[src/rtl/param_dual_rom_pkg.sv]
// Shared ROM contents for the dual-port lookup: base words, fill pattern
// and the word_at() content function used by both read ports.
package param_dual_rom_pkg;

   localparam logic [15:0] XOR_PAT = 16'hA5A5;

   localparam logic [15:0] BASE_WORD [8] = '{
      16'hAAAA, 16'hABCD, 16'h9999, 16'h2121,
      16'h8585, 16'h4258, 16'h7B4E, 16'h9A2B
   };

   typedef struct packed {
      logic valid;
      logic err;
   } rd_status_t;

   // Returns the 32-bit zero-extended content of word idx; callers keep the LSBs.
   function automatic logic [31:0] word_at(input logic [31:0] idx);
      if (idx < 32'd8) begin
         word_at = {16'h0000, BASE_WORD[idx[2:0]]};
      end else begin
         word_at = idx ^ {16'h0000, XOR_PAT};
      end
   endfunction

endpackage

[src/rtl/rom_read_port.sv]
// One ROM read port: lookup with out-of-range flag, 1- or 2-stage read
// pipeline and a saturating request counter.
module rom_read_port
   import param_dual_rom_pkg::*;
#(
   parameter int DATA_W  = 16,
   parameter int ADDR_W  = 3,
   parameter int DEPTH   = 8,
   parameter int LATENCY = 1,
   parameter int CNT_W   = 8
) (
   input  logic              clk,
   input  logic              rst_n,
   input  logic              clr_cnt,
   input  logic              en,
   input  logic [ADDR_W-1:0] addr,
   output logic [DATA_W-1:0] data,
   output logic              valid,
   output logic              err,
   output logic [CNT_W-1:0]  cnt
);

   localparam logic [ADDR_W:0]  DEPTH_L = (ADDR_W+1)'(DEPTH);
   localparam logic [CNT_W-1:0] CNT_MAX = '1;

   logic              oob;
   logic [DATA_W-1:0] lookup;
   logic [DATA_W-1:0] s1_data;
   rd_status_t        s1_stat;

   always_comb begin
      oob    = ({1'b0, addr} >= DEPTH_L);
      lookup = oob ? '0 : DATA_W'(word_at(32'(addr)));
   end

   // Data registers only load on a request so outputs hold between results.
   always_ff @(posedge clk or negedge rst_n) begin
      if (!rst_n) begin
         s1_data <= '0;
         s1_stat <= '0;
      end else begin
         s1_stat.valid <= en;
         s1_stat.err   <= en & oob;
         if (en) s1_data <= lookup;
      end
   end

   generate
      if (LATENCY == 2) begin : g_lat2
         logic [DATA_W-1:0] s2_data;
         rd_status_t        s2_stat;

         always_ff @(posedge clk or negedge rst_n) begin
            if (!rst_n) begin
               s2_data <= '0;
               s2_stat <= '0;
            end else begin
               s2_stat <= s1_stat;
               if (s1_stat.valid) s2_data <= s1_data;
            end
         end

         assign data  = s2_data;
         assign valid = s2_stat.valid;
         assign err   = s2_stat.err;
      end else begin : g_lat1
         assign data  = s1_data;
         assign valid = s1_stat.valid;
         assign err   = s1_stat.err;
      end
   endgenerate

   always_ff @(posedge clk or negedge rst_n) begin
      if (!rst_n) begin
         cnt <= '0;
      end else if (clr_cnt) begin
         cnt <= '0;
      end else if (en && (cnt != CNT_MAX)) begin
         cnt <= cnt + 1'b1;
      end
   end

endmodule

[src/rtl/param_dual_rom.sv]
// Parameterized dual-port read-only memory; two independent read ports
// sharing one content function and a common counter clear.
module param_dual_rom
   import param_dual_rom_pkg::*;
#(
   parameter int DATA_W  = 16,
   parameter int ADDR_W  = 3,
   parameter int DEPTH   = 8,
   parameter int LATENCY = 1,
   parameter int CNT_W   = 8
) (
   input  logic              clk,
   input  logic              rst_n,
   input  logic              a_en,
   input  logic [ADDR_W-1:0] a_addr,
   input  logic              b_en,
   input  logic [ADDR_W-1:0] b_addr,
   input  logic              clr_cnt,
   output logic [DATA_W-1:0] a_data,
   output logic              a_valid,
   output logic              a_err,
   output logic [CNT_W-1:0]  a_cnt,
   output logic [DATA_W-1:0] b_data,
   output logic              b_valid,
   output logic              b_err,
   output logic [CNT_W-1:0]  b_cnt
);

   rom_read_port #(
      .DATA_W (DATA_W), .ADDR_W (ADDR_W), .DEPTH (DEPTH),
      .LATENCY(LATENCY), .CNT_W (CNT_W)
   ) u_port_a (
      .clk    (clk),
      .rst_n  (rst_n),
      .clr_cnt(clr_cnt),
      .en     (a_en),
      .addr   (a_addr),
      .data   (a_data),
      .valid  (a_valid),
      .err    (a_err),
      .cnt    (a_cnt)
   );

   rom_read_port #(
      .DATA_W (DATA_W), .ADDR_W (ADDR_W), .DEPTH (DEPTH),
      .LATENCY(LATENCY), .CNT_W (CNT_W)
   ) u_port_b (
      .clk    (clk),
      .rst_n  (rst_n),
      .clr_cnt(clr_cnt),
      .en     (b_en),
      .addr   (b_addr),
      .data   (b_data),
      .valid  (b_valid),
      .err    (b_err),
      .cnt    (b_cnt)
   );

endmodule

[config.mk]
export PLATFORM = asap7
export DESIGN_NAME = param_dual_rom
export DESIGN_NICKNAME = d
export VERILOG_FILES = /design/src/rtl/param_dual_rom_pkg.sv /design/src/rtl/rom_read_port.sv /design/src/rtl/param_dual_rom.sv
export SDC_FILE = /design/constraint.sdc
export NUM_CORES = 1
export LEC_CHECK = 0
export BUFFER_PORTS_ARGS = -buffer_cell BUFx2_ASAP7_75t_R
export CAP_MARGIN = 20
export CORE_AREA = 1 1 7.5 14
export CORNER = BC
export CTS_CLUSTER_SIZE = 10
export DETAILED_ROUTE_END_ITERATION = 10
export DIE_AREA = 0 0 8.5 15
export GPL_ROUTABILITY_DRIVEN = 0
export PLACE_DENSITY = 0.8
export SYNTH_ARGS = -nofsm -noshare
export SYNTH_HDL_FRONTEND = slang
export SYNTH_HIERARCHICAL = 1
export SYNTH_MINIMUM_KEEP_SIZE = 0
export SYNTH_SLANG_ARGS = --single-unit
[constraint.sdc]
# times in ps, capacitances in fF
create_clock -name clk -period 162 [get_ports clk]
set_input_delay 32.4 -clock clk [delete_from_list [all_inputs] [get_ports clk]]
set_output_delay 32.4 -clock clk [all_outputs]
set_load 3 [all_outputs]
---- Word level (Yosys, flattened, before mapping) ----
Memories as Yosys holds them, arrays and structs flattened. A register that Yosys moved wholly into a read port is not among the register bits.
Cells that the tools add are included.
word-level totals
  bits in read-only memories .............. 256
  register bits after elaboration ......... 18
  memories kept ........................... 2
  logic and storage cells ................. 22
  bits of input ports ..................... 11
  output and inout bits ................... 52
memory list
  memory           depth  width  read ports  clocked after Yosys merged registers in  write ports  line                      text
  (no name shown)  8      16     1           1                                        0            param_dual_rom_pkg.sv:20  word_at = {16'h0000, BASE_WORD[idx[2:0]]};
  (no name shown)  8      16     1           1                                        0            param_dual_rom_pkg.sv:20
cells by class
  reduce and logical (&&, ||, !) cells .... 6
  eq/ne operators ......................... 2
  muxes and demuxes ....................... 4
  bitwise logic cells ..................... 2
  add/sub/neg operators ................... 2
operators by type and width
  kind                                                           count
  8-bit 2-to-1 mux                                               4
  8-bit by 1-bit adder with 8-bit output, second input constant  2
  8-bit inequality test, second input constant                   2
  3-bit inverter with 4-bit output                               2
  2-bit nonzero test                                             2
  1-bit logical AND                                              2
  1-bit zero test                                                2

---- Depth between registers and ports, before layout ----
Gate-level depths: netlist of run 1.
  depth after elaboration ................. 4
  gate-level depth with buffers ........... 5
  gate-level depth less buffers ........... 4

---- Modules after synthesis ----
Netlist of run 1, hierarchy kept.
by module, submodules not included
  module         cells each  instances  area an instance (µm²)  sequential area each (µm²)
  rom_read_port  135         2          18.721                  9.477

---- Least setup slack after synthesis of run 1 ----
No wires, ideal clock.
  kind .................................... register to register
  start point ............................. reg u_port_a.cnt[3]
  end point ............................... reg u_port_a.cnt[5]
  data arrival time ....................... 148.8 ps
  clock period less this slack ............ 163.6 ps
  path slack .............................. -1.6 ps
  stages on the path, launching flop included .. 5
  library setup time ...................... 14.8 ps
  cell sequence ........................... DFFASRHQNx1 > OR5x1 > NAND3x1 > OR4x2 > AND3x2
on the way
  cells in the longest elaborated chain, start to end .. 3
  elaborated cells on any way between the ends .. 6
ends and longest elaborated chain
  element                                                                          line                                      text
  start, declared                                                                  rom_read_port.sv:20                       output logic [CNT_W-1:0] cnt
  start signal, assigned                                                           rom_read_port.sv:79                       cnt <= cnt + 1'b1;
  8-bit by 1-bit adder with 8-bit output or 8-bit inequality test (tied branches)  rom_read_port.sv:79, rom_read_port.sv:78
  8-bit 2-to-1 mux or 1-bit logical AND (tied branches)                            rom_read_port.sv:78                       end else if (en && (cnt != CNT_MAX)) begin
  8-bit 2-to-1 mux or 2-bit nonzero test (tied branches)                           n/a
Several ways; a longest one is shown, not always the timed one. The select of a mux whose other input is x is not followed.
A chain may end at the register's enable or synchronous reset.

---- Worst setup path after layout of run 1 ----
  start point ............................. reg u_port_b.cnt[7]
  end point ............................... reg u_port_b.cnt[5]
on the way
  cells in the longest elaborated chain, start to end .. 3
ends and longest elaborated chain
  element                       line
  start, declared               rom_read_port.sv:20
  start signal, assigned        rom_read_port.sv:79
  8-bit inequality test         rom_read_port.sv:78
  1-bit logical AND             rom_read_port.sv:78
  2-bit nonzero test (no line)  n/a
Every way passes these cells.

==> results of run 1 <==
[sequential cells by signal, indices dropped and copies added (netlist names)]
register        flops
u_port_a/cnt        8
u_port_a/data      16
u_port_a/valid      1
u_port_b/cnt        8
u_port_b/data      16
u_port_b/valid      1
[stage by stage]
| step | total power, mW | utilization, % | TNS (ps) | hold WS (ps) | setup slack, ps |
|---|---|---|---|---|---|
| 6_report | 0.9586 | 63.35 | -7.349 | 1.997 | -2.209 |
| 3_3_place_gp | 0.6531 | 58.32 | 0 | 39.14 | 7.425 |
| 2_1_floorplan | 0.5825 | - | 0 | 15.50 | 2.516 |
| 4_1_cts | 0.9579 | 62.13 | -8.857 | 1.520 | -1.897 |
| 3_5_place_dp | 0.6557 | 58.32 | 0 | 39.45 | 5.496 |
| 5_1_grt | 0.9861 | 63.35 | -40.97 | 1.586 | -4.993 |
[worst max-delay path: stages, from the launching register on]
cell                     delay (ps)
DFFASRHQNx1_ASAP7_75t_R          45
BUFx3_ASAP7_75t_R                16
OR5x1_ASAP7_75t_R                38
NAND3x1_ASAP7_75t_R              15
OR4x2_ASAP7_75t_R                18
AND3x2_ASAP7_75t_R               20
[repair_timing]
action | in CTS | in global routing
gates resized for setup | 25 | 17
pin swaps | 3 | 4
endpoints found under the setup margin | 15 | 22
setup buffers | 18 | 5
[where the power goes]
part	internal, mW	switching [mW]	total (mW)	leakage [nW]
sequential	0.384	0.0168	0.400	5.66
clock	0.157	0.142	0.299	0.837
combinational	0.112	0.148	0.259	21.4
[routing by layer]
layer  up-vias  share of wire, %  track usage (%)
M7           -                 0                0
M6           0                 0                0
M5           0               5.3            3.357
M4          45               7.3            2.662
M3         146                57            17.51
M2        1562                30            12.91
M1        1111                 -                -
[final timing paths]
check,start,endpoint,slack [ps],depth (start not counted)
min reg2reg,u_port_b/data[2]$_DFFE_PN0P_,u_port_b/data[2]$_DFFE_PN0P_,39,1
min,rst_n,u_port_b/cnt[3]$_DFFE_PN0P_,2,2
min in group clk,clr_cnt,u_port_a/cnt[7]$_DFFE_PN0P_,7,2
max reg2reg,u_port_b/cnt[7]$_DFFE_PN0P_,u_port_b/cnt[5]$_DFFE_PN0P_,-2,5
max,u_port_b/cnt[7]$_DFFE_PN0P_,u_port_b/cnt[5]$_DFFE_PN0P_,-2,5
max in group asynchronous,rst_n,u_port_b/data[0]$_DFFE_PN0P_,140,2
[kinds of logic (layout without fill, tap and decap cells)]
kind of cell              count (synthesis)  in the layout  synth area share, %
DFF                                      50             50                50.62
xor gates and xnor gates                  4              4                1.713
buffers and inverters                    78            176                10.75
other                                     4             52               0.4673
and+or+nand+nor                          62             62                16.28
AOI/OAI and AO/OA                        72             72                20.17
[cells in the final DEF, fill, tap and decap left out, types with 3 or more instances in the layout]
| cell type | n |
|---|---|
| DFFASRHQNx1_ASAP7_75t_R | 50 |
| AOI21x1_ASAP7_75t_R | 16 |
| INVx2_ASAP7_75t_R | 9 |
| BUFx3_ASAP7_75t_R | 47 |
| INVx1_ASAP7_75t_R | 45 |
| OR2x2_ASAP7_75t_R | 6 |
| NAND2x1_ASAP7_75t_R | 10 |
| AO21x1_ASAP7_75t_R | 28 |
| BUFx6f_ASAP7_75t_R | 12 |
| OR5x1_ASAP7_75t_R | 4 |
| OA211x2_ASAP7_75t_R | 16 |
| BUFx4_ASAP7_75t_R | 5 |
| BUFx8_ASAP7_75t_R | 3 |
| AND3x1_ASAP7_75t_R | 12 |
| TIEHIx1_ASAP7_75t_R | 50 |
| BUFx2_ASAP7_75t_R | 47 |
| INVx3_ASAP7_75t_R | 8 |
| OR3x1_ASAP7_75t_R | 12 |
| OA21x2_ASAP7_75t_R | 10 |
[layout make-up]
type / instances / share of cell area [%]
Multi-Input combinational cell: 138 / 27.66
Sequential cell: 50 / 36.69
Tap cell: 94 / 5.306
Inverter: 62 / 5.955
Tie cell: 52 / 4.403
Timing Repair Buffer: 106 / 17.98
Clock buffer: 8 / 2.004
==> results list, run 1 <==
* Io pins: 63
- After detailed routing, the total wire length is 757 µm.
- The area growth from synthesis to layout is 37.97%.
* Cells taking the most area after synthesis: DFFASRHQNx1_ASAP7_75t_R (51%), INVx1_ASAP7_75t_R (6.8%), AO21x1_ASAP7_75t_R (6.5%), AOI21x1_ASAP7_75t_R (5.0%), OA211x2_ASAP7_75t_R (5.0%)
- Critical path arrival: 197 ps
* Yosys top cell by area: DFFASRHQNx1_ASAP7_75t_R
* Crit. End Element: flop
- Sequential cell area in the final layout: 18.95 µm²
- In this run the tightest slew margin relative to its limit is 79.21%.
- Max-cap violations: 0
- Flops & latches, synth: 50
- The worst setup path is of the reg -> reg kind.
* Total half-perimeter wirelength after legalization and detailed placement: 581.9 µm
- Starting density of the core: 45.91%
- In this run the cell area of the synthesized design comes to 37.44 µm².
- Number of sinks on the clock net: 50
- DRC violation count after routing: 0
- Sequential elements use 50.62% of the synthesized area.
* Post-synth top area share: 50.62%
- The run finished, with violations left.
- Entering global routing, the biggest net connects 51 pins.
* Post-synth ARST share: 100.0%
- CP Max Fanout: 3
- Final hold viol count: 0
* Clock latency on the worst-skew pair: 43 ps
- The count of final max-slew check failures was 0.
- Placed insts: 479
- Dividing the detail-routed wire length by the instance count gives 1.484 µm.
* Final setup violation count: 4
- Via count of the first global-routing pass: 2800
- The first global-routing pass estimated 1.220 mm of wire.
- After detailed routing, the wire length on M2 is 226 µm.
- The routed design could run at a clock period as short as 164.2 ps.
- The analysis attributes to cell leakage a power of 27.92 nW.
- Summed over all nets, wire length on M3 after detailed routing comes to 435 µm.
* Number of inserted filler cells in the final layout: 436
- Wire segments on M4 add up to 55 µm in the final route.
- Post-Syn Instances: 270
- Clock-pin slew was measured on the worst setup and hold paths at 20 ps.
- INVx1_ASAP7_75t_R is the most common cell in the netlist.
- Setup repair after global routing could not meet its margin everywhere.
* Synth warn: 34
- The finished layout holds 510 standard cells, fillers aside.
- TritonCTS built the clock tree.
- DRC violation total after the first TritonRoute iteration: 38
- Setup slack on the critical path of the routed design comes to -2.209 ps.
- Width of the die: 8.500 µm
- After synthesis, the most frequently instantiated cells are INVx1_ASAP7_75t_R (58), DFFASRHQNx1_ASAP7_75t_R (50), AO21x1_ASAP7_75t_R (28), AOI21x1_ASAP7_75t_R (16), OA211x2_ASAP7_75t_R (16).
* GRT Residual Overflow: 0
* Maximum number of buffers from clock root to sink: 2
- Static timing analysis puts the maximum clock frequency at 6.090 GHz.
* Failing checks: negative setup slack
- In this run the tool buffered the top-level ports with 60 buffer cells.
* Number of hold buffers added after CTS: 0
- Number of H-tree levels: 2
- Per-cell via count in the routed design: 5.616
- Across the VDD grid, the largest voltage drop is 5.875 mV.
- The routed layout has 2864 vias.
* TritonRoute pass-1 iters: 2
- Most common flop cell mapped by yosys: DFFASRHQNx1_ASAP7_75t_R
- At the end of the flow, the number of nets in the layout was 426.
* Die footprint: 127.5 µm²
- Number of nets with antenna violations after routing: 0
- The cell sitting at the root of the clock tree is a BUFx4_ASAP7_75t_R.
* Final cycle utilization of the critical path: 101.4%
- Vertical die dimension: 15 µm
- Buffers inserted during clock tree synthesis total 5.
- Of the cells placed in the final design, the portion with a size suffix greater than 1 is 42.55%.
* Aggregate global-route resource usage: 7.566%
* Class of the most critical hold timing path: in -> async
- WP data required: 195 ps
- Area of the multi-input gates: 14.29 µm²
- Syn avg cell area: 0.1387 µm²
- The clock arrives with 2.471 ps of skew.
- The synthesized netlist contains 29 unique library cells.
- After floorplanning, the core was sized to cover 81.55 µm².
* Post-layout instance area: 51.66 µm²
* Count of inserted antenna diode cells: 0
- Pwr/cell area: 18560 nW/µm²
* Cell area reported after detailed placement: 47.56 µm²
- Placement Rows: 47
- Crit start category: flop
- Least-Margin Pin Slew: 66.53 ps
(Power assumes the default switching activity.)
==> run 2, diff against run 1 <==
--- a/config.mk
+++ b/config.mk
@@ -7,13 +7,16 @@
 export LEC_CHECK = 0
 export BUFFER_PORTS_ARGS = -buffer_cell BUFx2_ASAP7_75t_R
 export CAP_MARGIN = 20
-export CORE_AREA = 1 1 7.5 14
+export CELL_PAD_IN_SITES_DETAIL_PLACEMENT = 0
+export CELL_PAD_IN_SITES_GLOBAL_PLACEMENT = 1
+export CORE_AREA = 1 1 8.1 15.2
 export CORNER = BC
 export CTS_CLUSTER_SIZE = 10
 export DETAILED_ROUTE_END_ITERATION = 10
-export DIE_AREA = 0 0 8.5 15
+export DIE_AREA = 0 0 9.1 16.2
 export GPL_ROUTABILITY_DRIVEN = 0
-export PLACE_DENSITY = 0.8
+export PLACE_DENSITY = 0.84
+export SKIP_CTS_REPAIR_TIMING = 1
 export SYNTH_ARGS = -nofsm -noshare
 export SYNTH_HDL_FRONTEND = slang
 export SYNTH_HIERARCHICAL = 1
==> results list, run 2 (synthesized netlist as in run 1, its figures left out) <==
- Count of nets after finishing: 426 (unchanged)
* Via count of the first global-routing pass: 2744 (was 2800)
- Number of cell instances on the worst register-to-register path: 5 (unchanged)
- Layout area overhead: 38.24% (was 37.97%)
- Total half-perimeter wirelength after legalization and detailed placement: 614.2 µm (was 581.9 µm)
* WP data required: 195 ps (about the same)
- Leading cell types in the layout, fill and taps excluded: DFFASRHQNx1_ASAP7_75t_R (50), TIEHIx1_ASAP7_75t_R (50), BUFx2_ASAP7_75t_R (48), INVx1_ASAP7_75t_R (46), BUFx3_ASAP7_75t_R (45) (was DFFASRHQNx1_ASAP7_75t_R (50), TIEHIx1_ASAP7_75t_R (50), BUFx2_ASAP7_75t_R (47), BUFx3_ASAP7_75t_R (47), INVx1_ASAP7_75t_R (45)).
- The maximum VDD drop came to 4.262 mV (was 5.875 mV).
- End of the worst hold path: u_port_b/valid$_DFF_PN0_
- Number of inserted filler cells in the final layout: 585 (was 436)
- The horizontal die dimension came to 9.100 µm (was 8.500 µm).
- The critical path start-end classification is reg -> reg (unchanged).
- The leakage power was 27.55 nW (was 27.92 nW).
- GRT Residual Overflow: 0 (unchanged)
* Vertical die dimension: 16.20 µm (was 15 µm)
- The nature of the critical path startpoint was a flop (unchanged).
* Final cycle utilization of the critical path: 103.1% (was 101.4%)
- Number of H-tree levels: 2 (unchanged)
- The standard cell area after detailed placement is 47.82 µm² (was 47.56 µm²).
- The kind of end point of the critical path is a flop (unchanged).
* Post-layout instance area: 51.76 µm² (was 51.66 µm²)
* Top layer used by detailed routing: M5 (unchanged)
- The number of standard cells in the final layout excluding fillers was 520 (was 510).
- The first-pass GRT wire length came to 1.240 mm (was 1.220 mm).
- The fraction of final layout cells with drive strength greater than 1 is 42.31% (was 42.55%).
- The TritonCTS clock tree was done (unchanged).
- The post-placement worst setup slack is 5.222 ps (was 5.496 ps).
- The total iterations of the first detailed-routing run is 2 (unchanged).
- Final hold viol count: 1 (was 0)
- The number of CTS-inserted buffers was 5 (unchanged).
- Outcome: complete, but fails checks (unchanged)
- The capture point of the worst reg-to-reg path is u_port_b/cnt[5]$_DFFE_PN0P_ (unchanged).
- The deepest clock path buffer count came to 2 (unchanged).
* DRC violation total after the first TritonRoute iteration: 35 (was 38)
- The vias after detailed routing was 2827 (was 2864).
- Clk Tree Root Cell: BUFx4_ASAP7_75t_R (unchanged)
- The wire length on M2 is 235 µm (was 226 µm).
- Pwr/cell area: 17830 nW/µm² (was 18560 nW/µm²)
* Area of the core: 99.32 µm² (was 81.55 µm²)
* CP Max Fanout: 3 (unchanged)
- Io pins: 63 (unchanged)
* Area of the multi-input gates: 14.29 µm² (unchanged)
* Clock input transition at the sequential cells of the worst setup and hold paths: 21 ps (was 20 ps)
* Critical path arrival: 200 ps (was 197 ps)
* Final WS setup: -5.044 ps (was -2.209 ps)
- Count of inserted antenna diode cells: 0 (unchanged)
* Remaining max-slew budget at the tightest pin: 76.19% (was 79.21%)
- Class of the most critical hold timing path: in -> reg (was in -> async)
- The die area was 147.4 µm² (was 127.5 µm²).
- The number of instances in the placed design is 488 (was 479).
* Placement Rows: 52 (was 47)
- Pin count of the biggest net entering global routing: 23 (was 51)
- The fraction of the core area covered by cells at the end of the flow was 52.11% (was 63.35%).
* Least-Margin Pin Slew: 76.19 ps (was 66.53 ps)
* Clock latency on the worst-skew pair: 44 ps (was 43 ps)
- Hold Path Origin: b_en
* Sequential cell area in the final layout: 18.95 µm² (unchanged)
- The effective utilization at floorplan came to 37.70% (was 45.91%).
* Total detailed-routing wirelength: 792 µm (was 757 µm)
- The number of buffers inserted by port buffering was 60 (unchanged).
- Unrepaired setup endpoints after global routing: yes (unchanged)
* Final hold slack: -8.093 ps (was 1.997 ps)
- The vias per cell is 5.437 (was 5.616).
* Setup skew after layout: 2.427 ps (was 2.471 ps)
- Pins Over Slew Limit: 0 (unchanged)
- The maximum achievable frequency was 5.986 GHz (was 6.090 GHz).
- Failing checks: negative hold slack, negative setup slack (was negative setup slack).
* Final routed wire length divided by cell count: 1.523 µm (was 1.484 µm)
- The global routing usage summed across all routing layers is 6.693% (was 7.566%).
* M4 wirelength from detailed routing: 47 µm (was 55 µm)
* Worst-case register-to-register setup slack: -5 ps (was -2 ps)
- The final total negative setup slack came to -33.61 ps (was -7.349 ps).
* Number of nets with antenna violations after routing: 0 (unchanged)
* Final setup violation count: 12 (was 4)
* Max-cap violations: 0 (unchanged)
- The post-route DRC violation count came to 0 (unchanged).
- Reg2reg start: u_port_b/cnt[3]$_DFFE_PN0P_ (was u_port_b/cnt[7]$_DFFE_PN0P_)
- The count of clock tree sinks was 50 (unchanged).
* Hold-critical path depth: 1
- Post-layout power: 0.9230 mW (was 0.9586 mW)
- Shortest clock period the worst path allows after layout: 167.0 ps (was 164.2 ps)
- The length of routed M3 wiring came to 475 µm (was 435 µm).
run 2: cell type report:
| cell class | instances | share of cell area, % |
|---|---|---|
| Clock buffer | 6 | 1.324 |
| Clock inverter | 2 | 0.2817 |
| Inverter | 62 | 5.887 |
| Multi-Input combinational cell | 138 | 27.61 |
| Sequential cell | 50 | 36.62 |
| Tap cell | 104 | 5.859 |
| Tie cell | 52 | 4.394 |
| Timing Repair Buffer | 106 | 18.03 |
run 2: worst max path at each step:
stage,startpoint,endpoint,slack [ps],cells after the start
floorplan,u_port_a/cnt[4]$_DFFE_PN0P_,u_port_a/cnt[5]$_DFFE_PN0P_,3,4
global placement,u_port_a/cnt[7]$_DFFE_PN0P_,u_port_a/cnt[4]$_DFFE_PN0P_,6,4
detailed placement,u_port_a/cnt[7]$_DFFE_PN0P_,u_port_a/cnt[4]$_DFFE_PN0P_,5,4
CTS,u_port_a/cnt[0]$_DFFE_PN0P_,a_cnt[0],-19,3
global route,u_port_a/cnt[0]$_DFFE_PN0P_,a_cnt[0],-9,3
finish,u_port_b/cnt[3]$_DFFE_PN0P_,u_port_b/cnt[5]$_DFFE_PN0P_,-5,5
run 2: worst max-delay path: stages, from the launching register on:
cell                     delay (ps)
DFFASRHQNx1_ASAP7_75t_R          45
BUFx3_ASAP7_75t_R                17
OR5x1_ASAP7_75t_R                40
NAND3x1_ASAP7_75t_R              15
OR4x2_ASAP7_75t_R                18
AND3x2_ASAP7_75t_R               20
run 2: per-layer routing:
layer / vias to the layer above / track usage (%)
M2: 1552 / 11.23
M6: 0 / 0
M5: 0 / 2.627
M3: 122 / 16.15
M1: 1111 / -
M7: - / 0
M4: 42 / 1.973
run 2: power by group:
part | total [mW] | switching, mW | leakage, nW | internal [mW]
Combinational | 0.260 | 0.147 | 21.3 | 0.113
Sequential | 0.401 | 0.0177 | 5.66 | 0.383
Clock | 0.262 | 0.153 | 0.631 | 0.109
==> run 3, diff against run 2 <==
--- a/config.mk
+++ b/config.mk
@@ -9,13 +9,13 @@
 export CAP_MARGIN = 20
 export CELL_PAD_IN_SITES_DETAIL_PLACEMENT = 0
 export CELL_PAD_IN_SITES_GLOBAL_PLACEMENT = 1
-export CORE_AREA = 1 1 8.1 15.2
+export CORE_AREA = 1 1 7.7 14.5
 export CORNER = BC
 export CTS_CLUSTER_SIZE = 10
 export DETAILED_ROUTE_END_ITERATION = 10
-export DIE_AREA = 0 0 9.1 16.2
+export DIE_AREA = 0 0 8.7 15.5
 export GPL_ROUTABILITY_DRIVEN = 0
-export PLACE_DENSITY = 0.84
+export PLACE_DENSITY = 0.88
 export SKIP_CTS_REPAIR_TIMING = 1
 export SYNTH_ARGS = -nofsm -noshare
 export SYNTH_HDL_FRONTEND = slang
==> constraint.sdc (replaced) <==
# times in ps, capacitances in fF
create_clock -name clk -period 180 [get_ports clk]
set_input_delay 36 -clock clk [delete_from_list [all_inputs] [get_ports clk]]
set_output_delay 36 -clock clk [all_outputs]
set_load 3 [all_outputs]
==> results list, run 3 (synthesized netlist as in run 1, its figures left out) <==
- CTS Buf Count: 5 (unchanged)
- Vertical die dimension: 15.50 µm (was 16.20 µm)
- Number of standard cells in the final layout excluding fillers: 490 (was 520)
- Final cycle utilization of the critical path: 97.03%
- The effective utilization at floorplan came to 42.61% (was 37.70%).
- Setup skew after layout: 2.142 ps (was 2.427 ps)
* Placement Rows: 49 (was 52)
- Critical path arrival: 139 ps (was 200 ps)
- The sequential power share is 43.0% (was 43.4%).
- The nature of the critical path startpoint is a flop (unchanged).
- Clock latency on the worst-skew pair: 43 ps (was 44 ps)
* Area of the core: 87.87 µm² (was 99.32 µm²)
- The post-route DRC violation count is 0 (unchanged).
- The worst-case hold slack was 7.818 ps (was -8.093 ps).
- Count of inserted antenna diode cells: 0 (unchanged)
- Quantity of I/O buffers inserted on ports: 60 (unchanged)
- The reg-to-reg critical path startpoint is u_port_a/cnt[0]$_DFFE_PN0P_ (was u_port_b/cnt[3]$_DFFE_PN0P_).
* CP Max Fanout: 6 (was 3)
* Placed insts: 472 (was 488)
- Slowest-stage cell, CP: DFFASRHQNx1_ASAP7_75t_R (unchanged)
- Peak clock frequency supported by timing: 5.726 GHz
- The final antenna-violating net count is 0 (unchanged).
- The vias after detailed routing came to 2697 (was 2827).
* CTS tree: done (unchanged)
- IR drop worst, VDD: 5.897 mV (was 4.262 mV)
- Pwr/cell area: 17450 nW/µm² (was 17830 nW/µm²)
- Leading cell types in the layout, fill and taps excluded: BUFx2_ASAP7_75t_R (65), INVx1_ASAP7_75t_R (58), DFFASRHQNx1_ASAP7_75t_R (50), TIEHIx1_ASAP7_75t_R (50), AO21x1_ASAP7_75t_R (28) (was DFFASRHQNx1_ASAP7_75t_R (50), TIEHIx1_ASAP7_75t_R (50), BUFx2_ASAP7_75t_R (48), INVx1_ASAP7_75t_R (46), BUFx3_ASAP7_75t_R (45)).
- Cell internal power dissipation: 0.5738 mW (was 0.6047 mW)
- Pins Over Slew Limit: 0 (unchanged)
- Class of the most critical hold timing path: in -> reg (unchanged)
- Unrepaired setup endpoints after global routing: no (was yes).
- The number of top-level design ports came to 63 (unchanged).
- The M4 routed wirelength is 40 µm (was 47 µm).
- The area growth from synthesis to layout was 29.44% (was 38.24%).
- The switching share of total power was 32.16% (was 34.47%).
- The count of endpoints failing hold in the final timing report is 0 (was 1).
* Width of the die: 8.700 µm (was 9.100 µm)
- Outcome: finished clean (was complete, but fails checks).
* Shortest clock period the worst path allows after layout: 174.6 ps
- Wire length of the first global-routing pass: 1.209 mm (was 1.240 mm)
- Per-cell via count in the routed design: 5.504 (was 5.437)
- The worst slew margin relative to its limit is 84.29% (was 76.19%).
* Number of inserted filler cells in the final layout: 528 (was 585)
- The total iterations of the first detailed-routing run was 3 (was 2).
- Worst setup path class: reg -> out (was reg -> reg)
* Clk Tree Root Cell: BUFx4_ASAP7_75t_R (unchanged)
- Pin count of the biggest net entering global routing: 25 (was 23)
- The switching power came to 0.2721 mW (was 0.3182 mW).
* Clock input transition at the sequential cells of the worst setup and hold paths: 20 ps (was 21 ps)
- The die area came to 134.9 µm² (was 147.4 µm²).
- Static leakage power: 22.46 nW (was 27.55 nW)
* WP data required: 144 ps (was 195 ps)
- The count of routing violations after the opening detailed-route iteration came to 28 (was 35).
* Aggregate global-route resource usage: 6.857% (was 6.693%)
- M3 WL post-DR: 426 µm (was 475 µm)
- The HPWL reported at the end of detailed placement was 587.1 µm (was 614.2 µm).
- Leaving out fill and tap cells, the most frequent cell in the layout is BUFx2_ASAP7_75t_R.
* Comb pwr share: 25.9% (was 28.1%)
- The final total negative setup slack came to 0 ps (was -33.61 ps).
- Final routed wire length divided by cell count: 1.473 µm (was 1.523 µm)
- Hold Path Origin: b_en (unchanged)
* Via count of the first global-routing pass: 2718 (was 2744)
* Least-Margin Pin Slew: 50.27 ps (was 76.19 ps)
- Cells along the critical path: INVx1 -> BUFx2 (was BUFx3 -> OR5x1 -> NAND3x1 -> OR4x2 -> AND3x2).
* Clock power frac: 31.1% (was 28.4%)
- The max capacitance violation total was 0 (unchanged).
* Count of nets after finishing: 402 (was 426)
* Launching element of the worst setup path: u_port_b/cnt[0]$_DFFE_PN0P_ (was u_port_b/cnt[3]$_DFFE_PN0P_)
- The deepest clock path buffer count was 2 (unchanged).
- The kind of end point of the critical path is an output pin (was flop).
* Setup Slack @ Placement: 17.52 ps (was 5.222 ps)
- Number of H-tree levels: 2 (unchanged)
- Total detailed-routing wirelength: 722 µm (was 792 µm)
- The number of failing setup endpoints in the final timing report came to 0 (was 12).
* Number of sinks on the clock net: 50 (unchanged)
- Share of the core filled with cells in the final layout: 55.15% (was 52.11%)
- Final WS setup: 5.351 ps (was -5.044 ps)
- Largest stage delay on the critical path: 61 ps (was 45 ps)
- Wire length on M2: 224 µm (was 235 µm)
- The fraction of final layout cells with drive strength greater than 1 came to 35.71% (was 42.31%).
* GRT Residual Overflow: 0 (unchanged)
-- run 3: cell types whose count changed in the layout (fill, tap and decap cells not counted), sizes merged --
cell  previous run  this run
INV             64        62
BUF            112        90
-- run 3: metal layers --
metal	GRT usage [%]	share of wire (%)
M2	11.41	31
M3	16.69	59
M4	2.032	5.5
M5	2.662	4.4
M6	0	0
M7	0	0
-- run 3: critical path: cells and delay by family, from the launching register on --
family | cells | cell delay, ps
DFF | 1 | 61
buffers and inverters | 2 | 34
-- run 3: worst paths after layout --
check / to / slack [ps] / depth (start not counted)
max: b_cnt[0] / 5 / 2
min: u_port_b/valid$_DFF_PN0_ / 8 / 2
max reg2reg: u_port_a/cnt[4]$_DFFE_PN0P_ / 13 / 5
min reg2reg: u_port_a/data[5]$_DFFE_PN0P_ / 39 / 1
max in group asynchronous: u_port_b/data[3]$_DFFE_PN0P_ / 141 / 3
min in group asynchronous: u_port_a/cnt[4]$_DFFE_PN0P_ / 14 / 3
-- run 3: final cells by class --
cell class                 instances  area [µm²]  area share (%)
sequential                        50       18.95           39.11
multi-input combinational        138       14.29           29.48
timing repair buffer              82       6.299           13.00
tap                               98       2.858           5.897
inverter                          62       2.799           5.776
tie                               52       2.274           4.693
clock buffer                       8      0.9914           2.046
-- run 3: stage by stage --
stage | cell area, µm² | total power, mW
after floorplan | 39.54 | 0.5243
after global placement | 46.66 | 0.5836
after detailed placement | 46.66 | 0.5853
after CTS | 47.65 | 0.8456
after global routing | 48.46 | 0.8747
final | 48.46 | 0.8459
-- run 3: power groups by stage --
stage	logic [mW]	registers [mW]	clock network, mW
floorplan	0.155	0.369	0
global placement	0.211	0.373	0
detailed placement	0.212	0.374	0
CTS	0.212	0.364	0.269
global route	0.231	0.365	0.278
finish	0.219	0.363	0.263
